File: config.mk
export PLATFORM = asap7
export DESIGN_NAME = imp_var_std_unit
export DESIGN_NICKNAME = d
export VERILOG_FILES = /design/src/rtl/imp_ln_pkg.sv /design/src/rtl/imp_isqrt_seq.sv /design/src/rtl/imp_var_std_unit.sv
export SDC_FILE = /design/constraint.sdc
export NUM_CORES = 1
export LEC_CHECK = 0
export ABC_AREA = 1
export BUFFER_PORTS_ARGS = -buffer_cell BUFx2_ASAP7_75t_R
export CAP_MARGIN = 5
export CORE_ASPECT_RATIO = 0.9
export CORE_MARGIN = 1.2
export CORE_UTILIZATION = 50
export CORNER = BC
export DETAILED_ROUTE_END_ITERATION = 10
export GPL_TIMING_DRIVEN = 1
export HOLD_SLACK_MARGIN = 3.0
export PLACE_DENSITY = 0.69
export SYNTH_ARGS = -nofsm -noshare
export SYNTH_HDL_FRONTEND = slang
export SYNTH_HIERARCHICAL = 1
export SYNTH_MINIMUM_KEEP_SIZE = 0
export SYNTH_SLANG_ARGS = --single-unit
File: constraint.sdc
# times in ps, capacitances in fF
create_clock -name i_clk -period 410 [get_ports i_clk]
set_input_delay 20.5 -clock i_clk [delete_from_list [all_inputs] [get_ports i_clk]]
set_output_delay 20.5 -clock i_clk [all_outputs]
set_load 5 [all_outputs]
File: src/rtl/imp_ln_pkg.sv
// Shared definitions for the improved LayerNorm statistics datapath.
// Holds the default datapath widths, the default epsilon and the
// state encoding of the variance / standard-deviation unit.
package imp_ln_pkg;

  localparam int EX_W    = 8;   // signed mean E[x]
  localparam int EX2_W   = 16;  // unsigned mean-square E[x^2]
  localparam int VAR_W   = 16;  // variance and square-root radicand
  localparam int STD_W   = 8;   // root width, VAR_W/2
  localparam int EPS_DEF = 1;   // epsilon added before the square root

  typedef enum logic [2:0] {
    ST_IDLE = 3'd0,
    ST_SQ   = 3'd1,
    ST_SUB  = 3'd2,
    ST_SQRT = 3'd3,
    ST_DONE = 3'd4
  } state_e;

endpackage

File: src/rtl/imp_isqrt_seq.sv
// Sequential restoring integer square root, one result bit per cycle.
// Ports:
//   i_clk, i_rst  clock, asynchronous active-high reset
//   i_start       load i_radicand and begin STD_W iterations
//   i_radicand    value whose floor square root is wanted
//   o_root        root as it stands after the current cycle's iteration;
//                 the final root when o_done is high
//   o_done        high during the cycle whose edge performs the last iteration
module imp_isqrt_seq #(
  parameter int VAR_W = imp_ln_pkg::VAR_W,
  parameter int STD_W = imp_ln_pkg::STD_W
) (
  input  logic             i_clk,
  input  logic             i_rst,
  input  logic             i_start,
  input  logic [VAR_W-1:0] i_radicand,
  output logic [STD_W-1:0] o_root,
  output logic             o_done
);

  localparam int CNT_W = $clog2(STD_W + 1);
  // The partial remainder never exceeds 2*root, so STD_W+1 bits hold it;
  // two extra bits absorb the pair shifted in each iteration.
  localparam int REM_W = STD_W + 3;

  logic [VAR_W-1:0] rad_q;
  logic [REM_W-1:0] rem_q;
  logic [STD_W-1:0] root_q;
  logic [CNT_W-1:0] cnt_q;

  logic [REM_W-1:0] rem_sh;
  logic [REM_W-1:0] trial;
  logic             take;
  logic [REM_W-1:0] rem_d;
  logic [STD_W-1:0] root_d;

  // Bring down the next two radicand bits and try subtracting 4*root+1.
  assign rem_sh = {rem_q[REM_W-3:0], rad_q[VAR_W-1 -: 2]};
  assign trial  = {1'b0, root_q, 2'b01};
  assign take   = (rem_sh >= trial);
  assign rem_d  = take ? (rem_sh - trial) : rem_sh;
  assign root_d = {root_q[STD_W-2:0], take};

  assign o_root = root_d;
  assign o_done = (cnt_q == CNT_W'(1));

  always_ff @(posedge i_clk or posedge i_rst) begin
    if (i_rst) begin
      rad_q  <= '0;
      rem_q  <= '0;
      root_q <= '0;
      cnt_q  <= '0;
    end else if (i_start) begin
      rad_q  <= i_radicand;
      rem_q  <= '0;
      root_q <= '0;
      cnt_q  <= CNT_W'(STD_W);
    end else if (cnt_q != '0) begin
      rad_q  <= rad_q << 2;
      rem_q  <= rem_d;
      root_q <= root_d;
      cnt_q  <= cnt_q - CNT_W'(1);
    end
  end

endmodule

File: src/rtl/imp_var_std_unit.sv
// Variance and standard-deviation stage of the improved LayerNorm datapath.
// Captures E[x] and E[x^2] in any order, computes Var = max(E[x^2]-E[x]^2, 0)
// and Std = floor(sqrt(min(Var+EPS, 2^VAR_W-1))), then pulses o_done.
// Ports:
//   i_clk, i_rst             clock, asynchronous active-high reset
//   i_Ex_done / i_Ex         one-cycle strobe with signed mean
//   i_Ex2_done / i_Ex2       one-cycle strobe with unsigned mean-square
//   o_busy                   high whenever the FSM is not idle
//   o_done                   one-cycle pulse, o_var / o_std updated
//   o_var, o_std             registered results, held until the next o_done
//   o_overrun                one-cycle pulse, a captured value was overwritten
// Handshake: each strobe is a valid without ready; a value is considered
// consumed only when the FSM leaves IDLE with it, so a second strobe before
// that overwrites it and raises o_overrun.
module imp_var_std_unit #(
  parameter int EX_W  = imp_ln_pkg::EX_W,
  parameter int EX2_W = imp_ln_pkg::EX2_W,
  parameter int VAR_W = imp_ln_pkg::VAR_W,
  parameter int STD_W = imp_ln_pkg::STD_W,
  parameter int EPS   = imp_ln_pkg::EPS_DEF
) (
  input  logic                    i_clk,
  input  logic                    i_rst,
  input  logic                    i_Ex_done,
  input  logic signed [EX_W-1:0]  i_Ex,
  input  logic                    i_Ex2_done,
  input  logic        [EX2_W-1:0] i_Ex2,
  output logic                    o_busy,
  output logic                    o_done,
  output logic        [VAR_W-1:0] o_var,
  output logic        [STD_W-1:0] o_std,
  output logic                    o_overrun
);

  import imp_ln_pkg::*;

  localparam logic [VAR_W-1:0] EPS_V = VAR_W'(EPS);

  state_e                  state_q;
  logic signed [EX_W-1:0]  hold_ex_q, ex_q;
  logic        [EX2_W-1:0] hold_ex2_q, ex2_q;
  logic                    ex_flag_q, ex2_flag_q;
  logic        [VAR_W-1:0] msq_q, var_q;
  logic        [VAR_W-1:0] var_out_q;
  logic        [STD_W-1:0] std_q;
  logic                    done_q, overrun_q;

  logic                      go;
  logic signed [2*EX_W-1:0]  ex_sq;
  logic        [VAR_W:0]     diff;
  logic        [VAR_W-1:0]   var_c;
  logic        [VAR_W:0]     rad_sum;
  logic        [VAR_W-1:0]   radicand;
  logic                      sq_start, sq_done;
  logic        [STD_W-1:0]   sq_root;

  assign go = (state_q == ST_IDLE) && ex_flag_q && ex2_flag_q;

  // Capture runs regardless of the FSM. On the consuming edge a new strobe
  // wins over the clear, so it is kept for the following round.
  always_ff @(posedge i_clk or posedge i_rst) begin
    if (i_rst) begin
      hold_ex_q  <= '0;
      hold_ex2_q <= '0;
      ex_flag_q  <= 1'b0;
      ex2_flag_q <= 1'b0;
      overrun_q  <= 1'b0;
    end else begin
      overrun_q <= !go && ((i_Ex_done && ex_flag_q) || (i_Ex2_done && ex2_flag_q));
      if (i_Ex_done) begin
        hold_ex_q <= i_Ex;
        ex_flag_q <= 1'b1;
      end else if (go) begin
        ex_flag_q <= 1'b0;
      end
      if (i_Ex2_done) begin
        hold_ex2_q <= i_Ex2;
        ex2_flag_q <= 1'b1;
      end else if (go) begin
        ex2_flag_q <= 1'b0;
      end
    end
  end

  // |E[x]| <= 128, so the square is at most 16384 and never negative.
  assign ex_sq    = ex_q * ex_q;
  assign diff     = {1'b0, VAR_W'(ex2_q)} - {1'b0, msq_q};
  assign var_c    = diff[VAR_W] ? '0 : diff[VAR_W-1:0];
  assign rad_sum  = {1'b0, var_c} + {1'b0, EPS_V};
  assign radicand = rad_sum[VAR_W] ? '1 : rad_sum[VAR_W-1:0];
  assign sq_start = (state_q == ST_SUB);

  imp_isqrt_seq #(
    .VAR_W (VAR_W),
    .STD_W (STD_W)
  ) u_isqrt (
    .i_clk      (i_clk),
    .i_rst      (i_rst),
    .i_start    (sq_start),
    .i_radicand (radicand),
    .o_root     (sq_root),
    .o_done     (sq_done)
  );

  always_ff @(posedge i_clk or posedge i_rst) begin
    if (i_rst) begin
      state_q   <= ST_IDLE;
      ex_q      <= '0;
      ex2_q     <= '0;
      msq_q     <= '0;
      var_q     <= '0;
      var_out_q <= '0;
      std_q     <= '0;
      done_q    <= 1'b0;
    end else begin
      done_q <= 1'b0;
      case (state_q)
        ST_IDLE: begin
          if (go) begin
            ex_q    <= hold_ex_q;
            ex2_q   <= hold_ex2_q;
            state_q <= ST_SQ;
          end
        end
        ST_SQ: begin
          msq_q   <= VAR_W'(unsigned'(ex_sq));
          state_q <= ST_SUB;
        end
        ST_SUB: begin
          var_q   <= var_c;
          state_q <= ST_SQRT;
        end
        ST_SQRT: begin
          if (sq_done) begin
            var_out_q <= var_q;
            std_q     <= sq_root;
            done_q    <= 1'b1;
            state_q   <= ST_DONE;
          end
        end
        ST_DONE: state_q <= ST_IDLE;
        default: state_q <= ST_IDLE;
      endcase
    end
  end

  assign o_busy    = (state_q != ST_IDLE);
  assign o_done    = done_q;
  assign o_var     = var_out_q;
  assign o_std     = std_q;
  assign o_overrun = overrun_q;

endmodule

==> results.json, run 1 <==
{
  "status": "finished, violations left",
  "failed_checks": "setup timing",
  "diodes": 0,
  "grt_pass1_wl_um": 4550,
  "synth.avg_cell_area_um2": 0.129,
  "reg2reg_slack_ps": -4,
  "rsz0062_at_grt": "true",
  "path_class": "flop to flop",
  "crit_path_start_kind": "flop",
  "yosysMostFrequentCell": "NOR2x1",
  "cts_tree": "done",
  "yosysTopAreaCellShare": 0.360,
  "coreArea_um2": 303,
  "period_needed_ps": 414,
  "end_kind": "flop",
  "clk_latency_ps": 64,
  "worstPathRequired_ps": 458,
  "cts_sinks": 146,
  "routabilityCongestion": 0.570,
  "grt-ovfl-total": 0,
  "syn_inst": 1195,
  "m4WireLength_um": 215,
  "cts_max_path_buffers": 2,
  "wl_m3_um": 1350,
  "cts-root-buf": "BUFx4",
  "drt_pre_antenna_iters": 4,
  "final_max_slew_viol_count": 0,
  "crit_path_start": "ex_q[6]",
  "viasPerCell": 6.36,
  "drv_cap": 0,
  "arrival_ps": 462,
  "drtIter0Drc": 168,
  "synthTopCellsByCount": "187 x NOR2x1, 176 x INVx1, 146 x DFFASRHQNx1",
  "start_util": 0.507,
  "grt_usage": 0.0857,
  "grt_pass1_vias": 9654,
  "post_drt_wl_per_cell_um": 1.66,
  "yosysUniqueCellTypes": 35,
  "htreeDepth": 4,
  "numCtsBuffers": 17,
  "rows": 61,
  "max_freq_mhz": 2410,
  "synth_area_leaders": "DFFASRHQNx1 36%, NOR2x1 11%, AO21x1 7.7%, NAND2x1 6.7%, OAI21x1 5.2%",
  "vias": 10436,
  "fin_tns_setup_ps": -4.31,
  "worst_pin_slew_ps": 241,
  "seq_area_frac_synth": 0.360,
  "io_buffers": 54,
  "ios": 55,
  "synthesis.area_um2": 154,
  "setup_slack_ps": -4.31,
  "route.detailed.drc": 0,
  "grt_max_degree": 57,
  "hold_path_class": "input pin to flop",
  "yosys_warnings": 33,
  "wirelength_m2_um": 1120,
  "post_route_cells_drive_above_1_share": 0.275,
  "hold_violations": 0,
  "setup-violations-final": 1,
  "reg2reg_from": "ex_q[6]",
  "wirelength_um": 2720,
  "fin_nets": 1559,
  "clk_pin_slew_ps": 13,
  "yosys.area.top_type": "DFFASRHQNx1",
  "finalCritPeriodShare": 1.01,
  "min_from": "i_Ex_done",
  "die_area_um2": 397,
  "ant_nets": 0,
  "async_reset_ff_frac": 1.00,
  "slew_headroom": 0.247,
  "dp_hpwl_um": 2060,
  "crit_fanout": 4,
  "ys_ff_latch": 146,
  "skew_ps": 4.42,
  "die_h_um": 19.0,
  "die_width_um": 20.9,
  "area_growth_pct": 17.9,
  "synth-main-ff-cell": "DFFASRHQNx1"
}
## what timing repair did
action                     4_1_cts  5_1_grt
setup endpoints to repair        4        4
resized for setup                7        1
setup buffers                    3        1
hold endpoints to repair        62        0
hold buffers                    99        0
pin swaps                        6        3
## layer usage
metal	up-vias	track usage	part of all wire
M7	-	0	0
M6	0	0	0
M5	0	0.0135	0.011
M4	24	0.0226	0.079
M3	420	0.173	0.50
M2	5834	0.211	0.41
M1	4158	-	-
## area by class of cell
class / count / area (um2)
well taps: 122 / 3.56
clock buffers: 17 / 3.37
flip-flops and latches: 146 / 55.3
inverters: 187 / 8.73
tie cells: 146 / 6.39
repair buffers: 203 / 16.0
multi-input cells: 804 / 85.7
clock inverters: 15 / 2.13
fillers: 1563 / 122
## state kept, by name, indices dropped and copies added (netlist names), 3 cells and up
name and cells:
ex2_q 16, ex_q 8, hold_ex2_q 16, hold_ex_q 8, msq_q 14, o_std 8
o_var 16, state_q 3, u_isqrt/cnt_q 4, u_isqrt/rad_q 16, u_isqrt/rem_q 9, u_isqrt/root_q 8
var_q 16
## final timing paths
check                            end  cells past startpoint
hold reg to reg            ex2_q[14]                      1
setup reg to reg           msq_q[13]                     20
max in group asynchronous    ex_q[1]                      4
setup / recovery           msq_q[13]                     20
hold / removal             o_overrun                      3
min in group asynchronous   o_std[5]                      3
## worst max-delay path: stages (launching register included)
cell,delay (ps)
DFFASRHQNx1,58
NOR2x2,12
AND3x1,21
INVx1,6
AND2x2,15
AO21x1,18
FAx1,29
INVx1,14
FAx1,30
INVx1,13
FAx1,44
NOR2x1,15
INVx1,11
NAND2x1,8
OA21x2,19
NAND2x1,8
AO22x2,21
NOR2x1,9
OA21x2,17
XOR2x2,19
OAI21x1,8
## metrics by stage
step	util	std cells	area [um2]	setup WS (ps)	hold slack, ps
floorplan	-	1339	161	-5.87	22.8
global placement	0.553	1505	168	-10.8	34.3
detailed placement	0.553	1505	168	-17.5	34.5
CTS	0.597	1639	181	-6.87	3.72
global route	0.597	1640	181	-26.0	5.15
finish	0.597	1640	181	-4.31	6.52
## cell usage in the layout, fill, tap and decap left out, types with 21 or more instances in the layout
master	count
AND2x2	32
AND3x1	27
AO21x1	136
AOI21x1	47
BUFx2	153
BUFx3	44
DFFASRHQNx1	146
FAx1	26
INVx1	165
NAND2x1	115
NOR2x1	184
OA21x2	29
OAI21x1	69
TIEHIx1	146
XNOR2x2	21
XOR2x2	47
## cell families (layout without fill, tap and decap cells)
family / after synthesis / in the layout / synth area share
AOI/OAI and AO/OA: 306 / 306 / 0.206
xor gates and xnor gates: 69 / 69 / 0.0721
adders and majority gates: 27 / 27 / 0.0354
buffers and inverters: 243 / 422 / 0.0840
DFF: 146 / 146 / 0.360
other: 2 / 146 / 0.000569
and+or+nand+nor: 402 / 402 / 0.242
Power of run 1 is not shown: default switching activity piles up to over one toggle a cycle in this logic, so the estimate is an artifact.
==> run 2, diff against run 1 <==
Settings changed: CAP_MARGIN 5 to 20, SETUP_SLACK_MARGIN set to 50.0.
==> results.json, run 2 (synthesized netlist as in run 1, its figures left out) <==
{
  "coreArea_um2": 303,
  "status": "finished, violations left",
  "die_area_um2": 397,
  "numCtsBuffers": 17,
  "post_route_cells_drive_above_1_share": 0.294,
  "viasPerCell": 6.34,
  "wirelength_um": 2750,
  "period_needed_ps": 420,
  "ant_nets": 0,
  "drtIter0Drc": 183,
  "grt-ovfl-total": 0,
  "grt_pass1_wl_um": 4640,
  "worstRegToRegCells": 20,
  "multi_input_area_um2": 85.9,
  "setup_slack_ps": -10.1,
  "crit_path_start_kind": "flop",
  "reg2reg_from": "ex_q[5]",
  "fin_nets": 1587,
  "cts-root-buf": "BUFx4",
  "path_class": "flop to flop",
  "drv_cap": 0,
  "area_growth_pct": 20.7,
  "cts_max_path_buffers": 2,
  "failed_checks": "setup timing",
  "max_freq_mhz": 2380,
  "ios": 55,
  "hold_path_class": "input pin to async pin",
  "grt_usage": 0.0873,
  "die_width_um": 20.9,
  "io_buffers": 54,
  "finalCritPeriodShare": 1.02,
  "vias": 10577,
  "worst_path_largest_cell_delay_ps": 53,
  "skew_ps": 4.93,
  "cts_tree": "done",
  "seq_area_um2": 55.3,
  "cp_slowest_cell": "DFFASRHQNx1",
  "end_kind": "flop",
  "grt_max_degree": 57,
  "fillers": 1556,
  "dp_hpwl_um": 2060,
  "post_drt_wl_per_cell_um": 1.65,
  "crit_fanout": 2,
  "most-common-layout-cells": "185 x NOR2x1, 161 x INVx1, 156 x BUFx2, 146 x DFFASRHQNx1, 146 x TIEHIx1",
  "start_util": 0.507,
  "crit_path_start": "ex_q[5]",
  "arrival_ps": 467,
  "mostFrequentLayoutCell": "NOR2x1",
  "rsz0062_at_grt": "true",
  "final_max_slew_viol_count": 0,
  "grt_pass1_vias": 9826,
  "routabilityCongestion": 0.564,
  "clk_pin_slew_ps": 16,
  "die_h_um": 19.0,
  "hold_violations": 0,
  "worstPathRequired_ps": 457,
  "route.detailed.drc": 0,
  "final_util": 0.611,
  "rows": 61,
  "slew_headroom": 0.520,
  "clk_latency_ps": 65,
  "drt_pre_antenna_iters": 4,
  "diodes": 0,
  "cts_sinks": 146,
  "crit_chain": "INVx5 > NAND2x2 > AND2x2 > AO21x1 > XOR2x2 > FAx1 > INVx1 > FAx1 > INVx1 > FAx1 > NOR2x1 > INVx1 > NAND2x1 > OA21x2 > NAND2x1 > AO22x2 > NOR2x1 > OA21x2 > XOR2x2 > OAI21x1",
  "htreeDepth": 4,
  "setup-violations-final": 1,
  "worst_pin_slew_ps": 154
}
-- run 2: cell types whose count changed in the layout (fill, tap and decap cells not counted), sizes merged --
cell     change
CKINVDC      +4
INV          -5
BUF         +29
-- run 2: what timing repair did --
action,4_1_cts,5_1_grt
setup buffers,19,11
endpoints found under the setup margin,21,21
hold buffers,102,0
gates cloned,0,0
hold endpoints to repair,78,0
pin swaps,15,20
gates resized for setup,6,10
-- run 2: final cells by class --
| class | instances | share of cell area |
|---|---|---|
| Timing Repair Buffer | 231 | 0.101 |
| Inverter | 187 | 0.0476 |
| Tap cell | 122 | 0.0192 |
| Clock inverter | 14 | 0.0161 |
| Clock buffer | 18 | 0.0194 |
| Tie cell | 146 | 0.0345 |
| Sequential cell | 146 | 0.299 |
| Multi-Input combinational cell | 804 | 0.464 |
-- run 2: critical path: cells and delay by family, from the launching register on --
family,cells,cell delay (ps)
and+or+nand+nor,6,68
DFF,1,53
buffers and inverters,4,48
adders and majority gates,3,104
xor gates and xnor gates,2,46
AOI/OAI and AO/OA,5,83
-- run 2: worst paths after layout --
check	to	slack (ps)
setup / recovery	msq_q[13]	-10
hold / removal	u_isqrt/cnt_q[3]	7
setup reg to reg	msq_q[13]	-10
hold reg to reg	ex2_q[1]	36
max in group asynchronous	hold_ex2_q[2]	290
min in group i_clk	o_overrun	9
-- run 2: through the flow --
stage	instances	instance area (um2)	hold slack [ps]	setup slack (ps)	setup TNS, ps
final	1668	185	7.46	-10.1	-10.1
after global routing	1668	185	7.82	-26.0	-62.8
after floorplan	1339	161	22.8	-5.59	-5.59
after detailed placement	1504	168	34.5	-16.5	-41.2
after CTS	1657	184	3.71	-10.2	-10.2
after global placement	1502	167	34.3	-8.98	-15.9
-- run 2: layer usage --
metal  share of wire  wire, um  GRT usage
M2              0.39      1080      0.212
M3              0.51      1400      0.179
M4             0.089       244     0.0218
M5             0.011        29     0.0138
M6                 0         0          0
M7                 0         0          0
Power of run 2 is left out for the same reason.
==> run 3, diff against run 2 <==
Settings changed: CELL_PAD_IN_SITES_DETAIL_PLACEMENT set to 0, CELL_PAD_IN_SITES_GLOBAL_PLACEMENT set to 1, CORE_UTILIZATION 50 to 45, PLACE_DENSITY 0.69 to 0.76.
==> results.json, run 3 (synthesized netlist as in run 1, its figures left out) <==
{
  "status": "finished, violations left",
  "failed_checks": "setup timing",
  "path_class": "flop to flop",
  "die_h_um": 19.9,
  "viasPerCell": 6.24,
  "drtIter0Drc": 199,
  "rows": 64,
  "fillers": 1827,
  "grt-ovfl-total": 0,
  "io_buffers": 54,
  "post_route_cells_drive_above_1_share": 0.295,
  "post_drt_wl_per_cell_um": 1.64,
  "worst_path_largest_cell_delay_ps": 58,
  "multi_input_area_um2": 85.7,
  "clk_pin_slew_ps": 14,
  "period_needed_ps": 419,
  "mostFrequentLayoutCell": "NOR2x1",
  "die_area_um2": 436,
  "rsz0062_at_grt": "true",
  "place_area_um2": 168,
  "drt_pre_antenna_iters": 4,
  "worst_pin_slew_ps": 185,
  "holdWs_ps": 0.163,
  "worstRegToRegCells": 21,
  "final_util": 0.553,
  "routabilityCongestion": 0.559,
  "hold_path_class": "input pin to async pin",
  "grt_pass1_wl_um": 4580,
  "grt_usage": 0.0800,
  "diodes": 0,
  "final_max_slew_viol_count": 0,
  "cp_slowest_cell": "DFFASRHQNx1",
  "max_freq_mhz": 2390,
  "cts_max_path_buffers": 2,
  "htreeDepth": 4,
  "start_util": 0.459,
  "clk_latency_ps": 64,
  "numCtsBuffers": 17,
  "setup-violations-final": 1,
  "most-common-layout-cells": "185 x NOR2x1, 163 x INVx1, 156 x BUFx2, 146 x DFFASRHQNx1, 146 x TIEHIx1",
  "route.detailed.drc": 0,
  "slew_headroom": 0.421,
  "skew_ps": 4.87,
  "finalCritPeriodShare": 1.02,
  "hold_violations": 0,
  "area_growth_pct": 20.6,
  "wirelength_um": 2760,
  "die_width_um": 21.9,
  "arrival_ps": 465,
  "grt_max_degree": 51,
  "fin_area_um2": 185,
  "fin_nets": 1597,
  "crit_fanout": 4,
  "end_kind": "flop",
  "dp_hpwl_um": 2090,
  "vias": 10511,
  "drv_cap": 0,
  "setup_slack_ps": -8.53,
  "crit_chain": "INVx2 > AND3x1 > INVx1 > AND2x2 > AO21x1 > FAx1 > INVx1 > FAx1 > INVx1 > FAx1 > BUFx3 > NOR2x1 > INVx1 > NAND2x1 > OA21x2 > NAND2x1 > AO22x2 > NOR2x1 > OA21x2 > XOR2x2 > OAI21x1",
  "seq_area_um2": 55.3,
  "ios": 55,
  "crit_path_start_kind": "flop",
  "grt_pass1_vias": 9663,
  "worstPathRequired_ps": 457,
  "coreArea_um2": 335,
  "cpMostUsedCell": "INVx1",
  "cts-root-buf": "BUFx4",
  "reg2reg_slack_ps": -9,
  "cts_sinks": 146,
  "cts_tree": "done",
  "ant_nets": 0
}
run 3: through the flow:
stage               setup TNS (ps)  setup WS (ps)  instances
global placement             -14.1          -9.40       1511
CTS                          -12.5          -8.53       1658
detailed placement           -26.4          -12.9       1512
global route                 -95.0          -31.0       1684
finish                       -8.53          -8.53       1684
floorplan                    -5.59          -5.59       1339
run 3: critical path: cells and delay by family, from the launching register on:
kind            cells  cell delay, ps
fa+ha+maj           3              95
compound gates      5              82
buf+inv             6              74
simple gates        6              71
flops               1              58
xor+xnor            1              19
run 3: routing by layer:
metal  GRT usage  wire (um)  vias to the layer above
M4        0.0187        157                       38
M2         0.197       1210                     5907
M7             0          0                        -
M1             -          -                     4232
M6             0          0                        0
M5        0.0129         32                        0
M3         0.161       1350                      334
run 3: timing repair:
item	CTS	global route
resized for setup	5	2
hold buffers	100	0
setup buffers	14	26
endpoints found under the hold margin	71	0
pin swaps	18	20
setup endpoints to repair	21	21
run 3: path summary, 6_finish.rpt:
path,start,endpoint
worst max-delay path,ex_q[1],msq_q[13]
worst max register to register,ex_q[1],msq_q[13]
min in group i_clk,i_Ex_done,o_overrun
max in group asynchronous,i_rst,ex_q[7]
worst min-delay path,i_rst,o_std[3]
worst min register to register,hold_ex2_q[1],ex2_q[1]
run 3: layout make-up:
class	count	share of cell area
Clock inverter	11	0.00928
Inverter	187	0.0474
Multi-Input combinational cell	804	0.463
Tap cell	128	0.0201
Tie cell	146	0.0345
Clock buffer	21	0.0215
Timing Repair Buffer	241	0.106
Sequential cell	146	0.299
Power of run 3 is left out for the same reason.
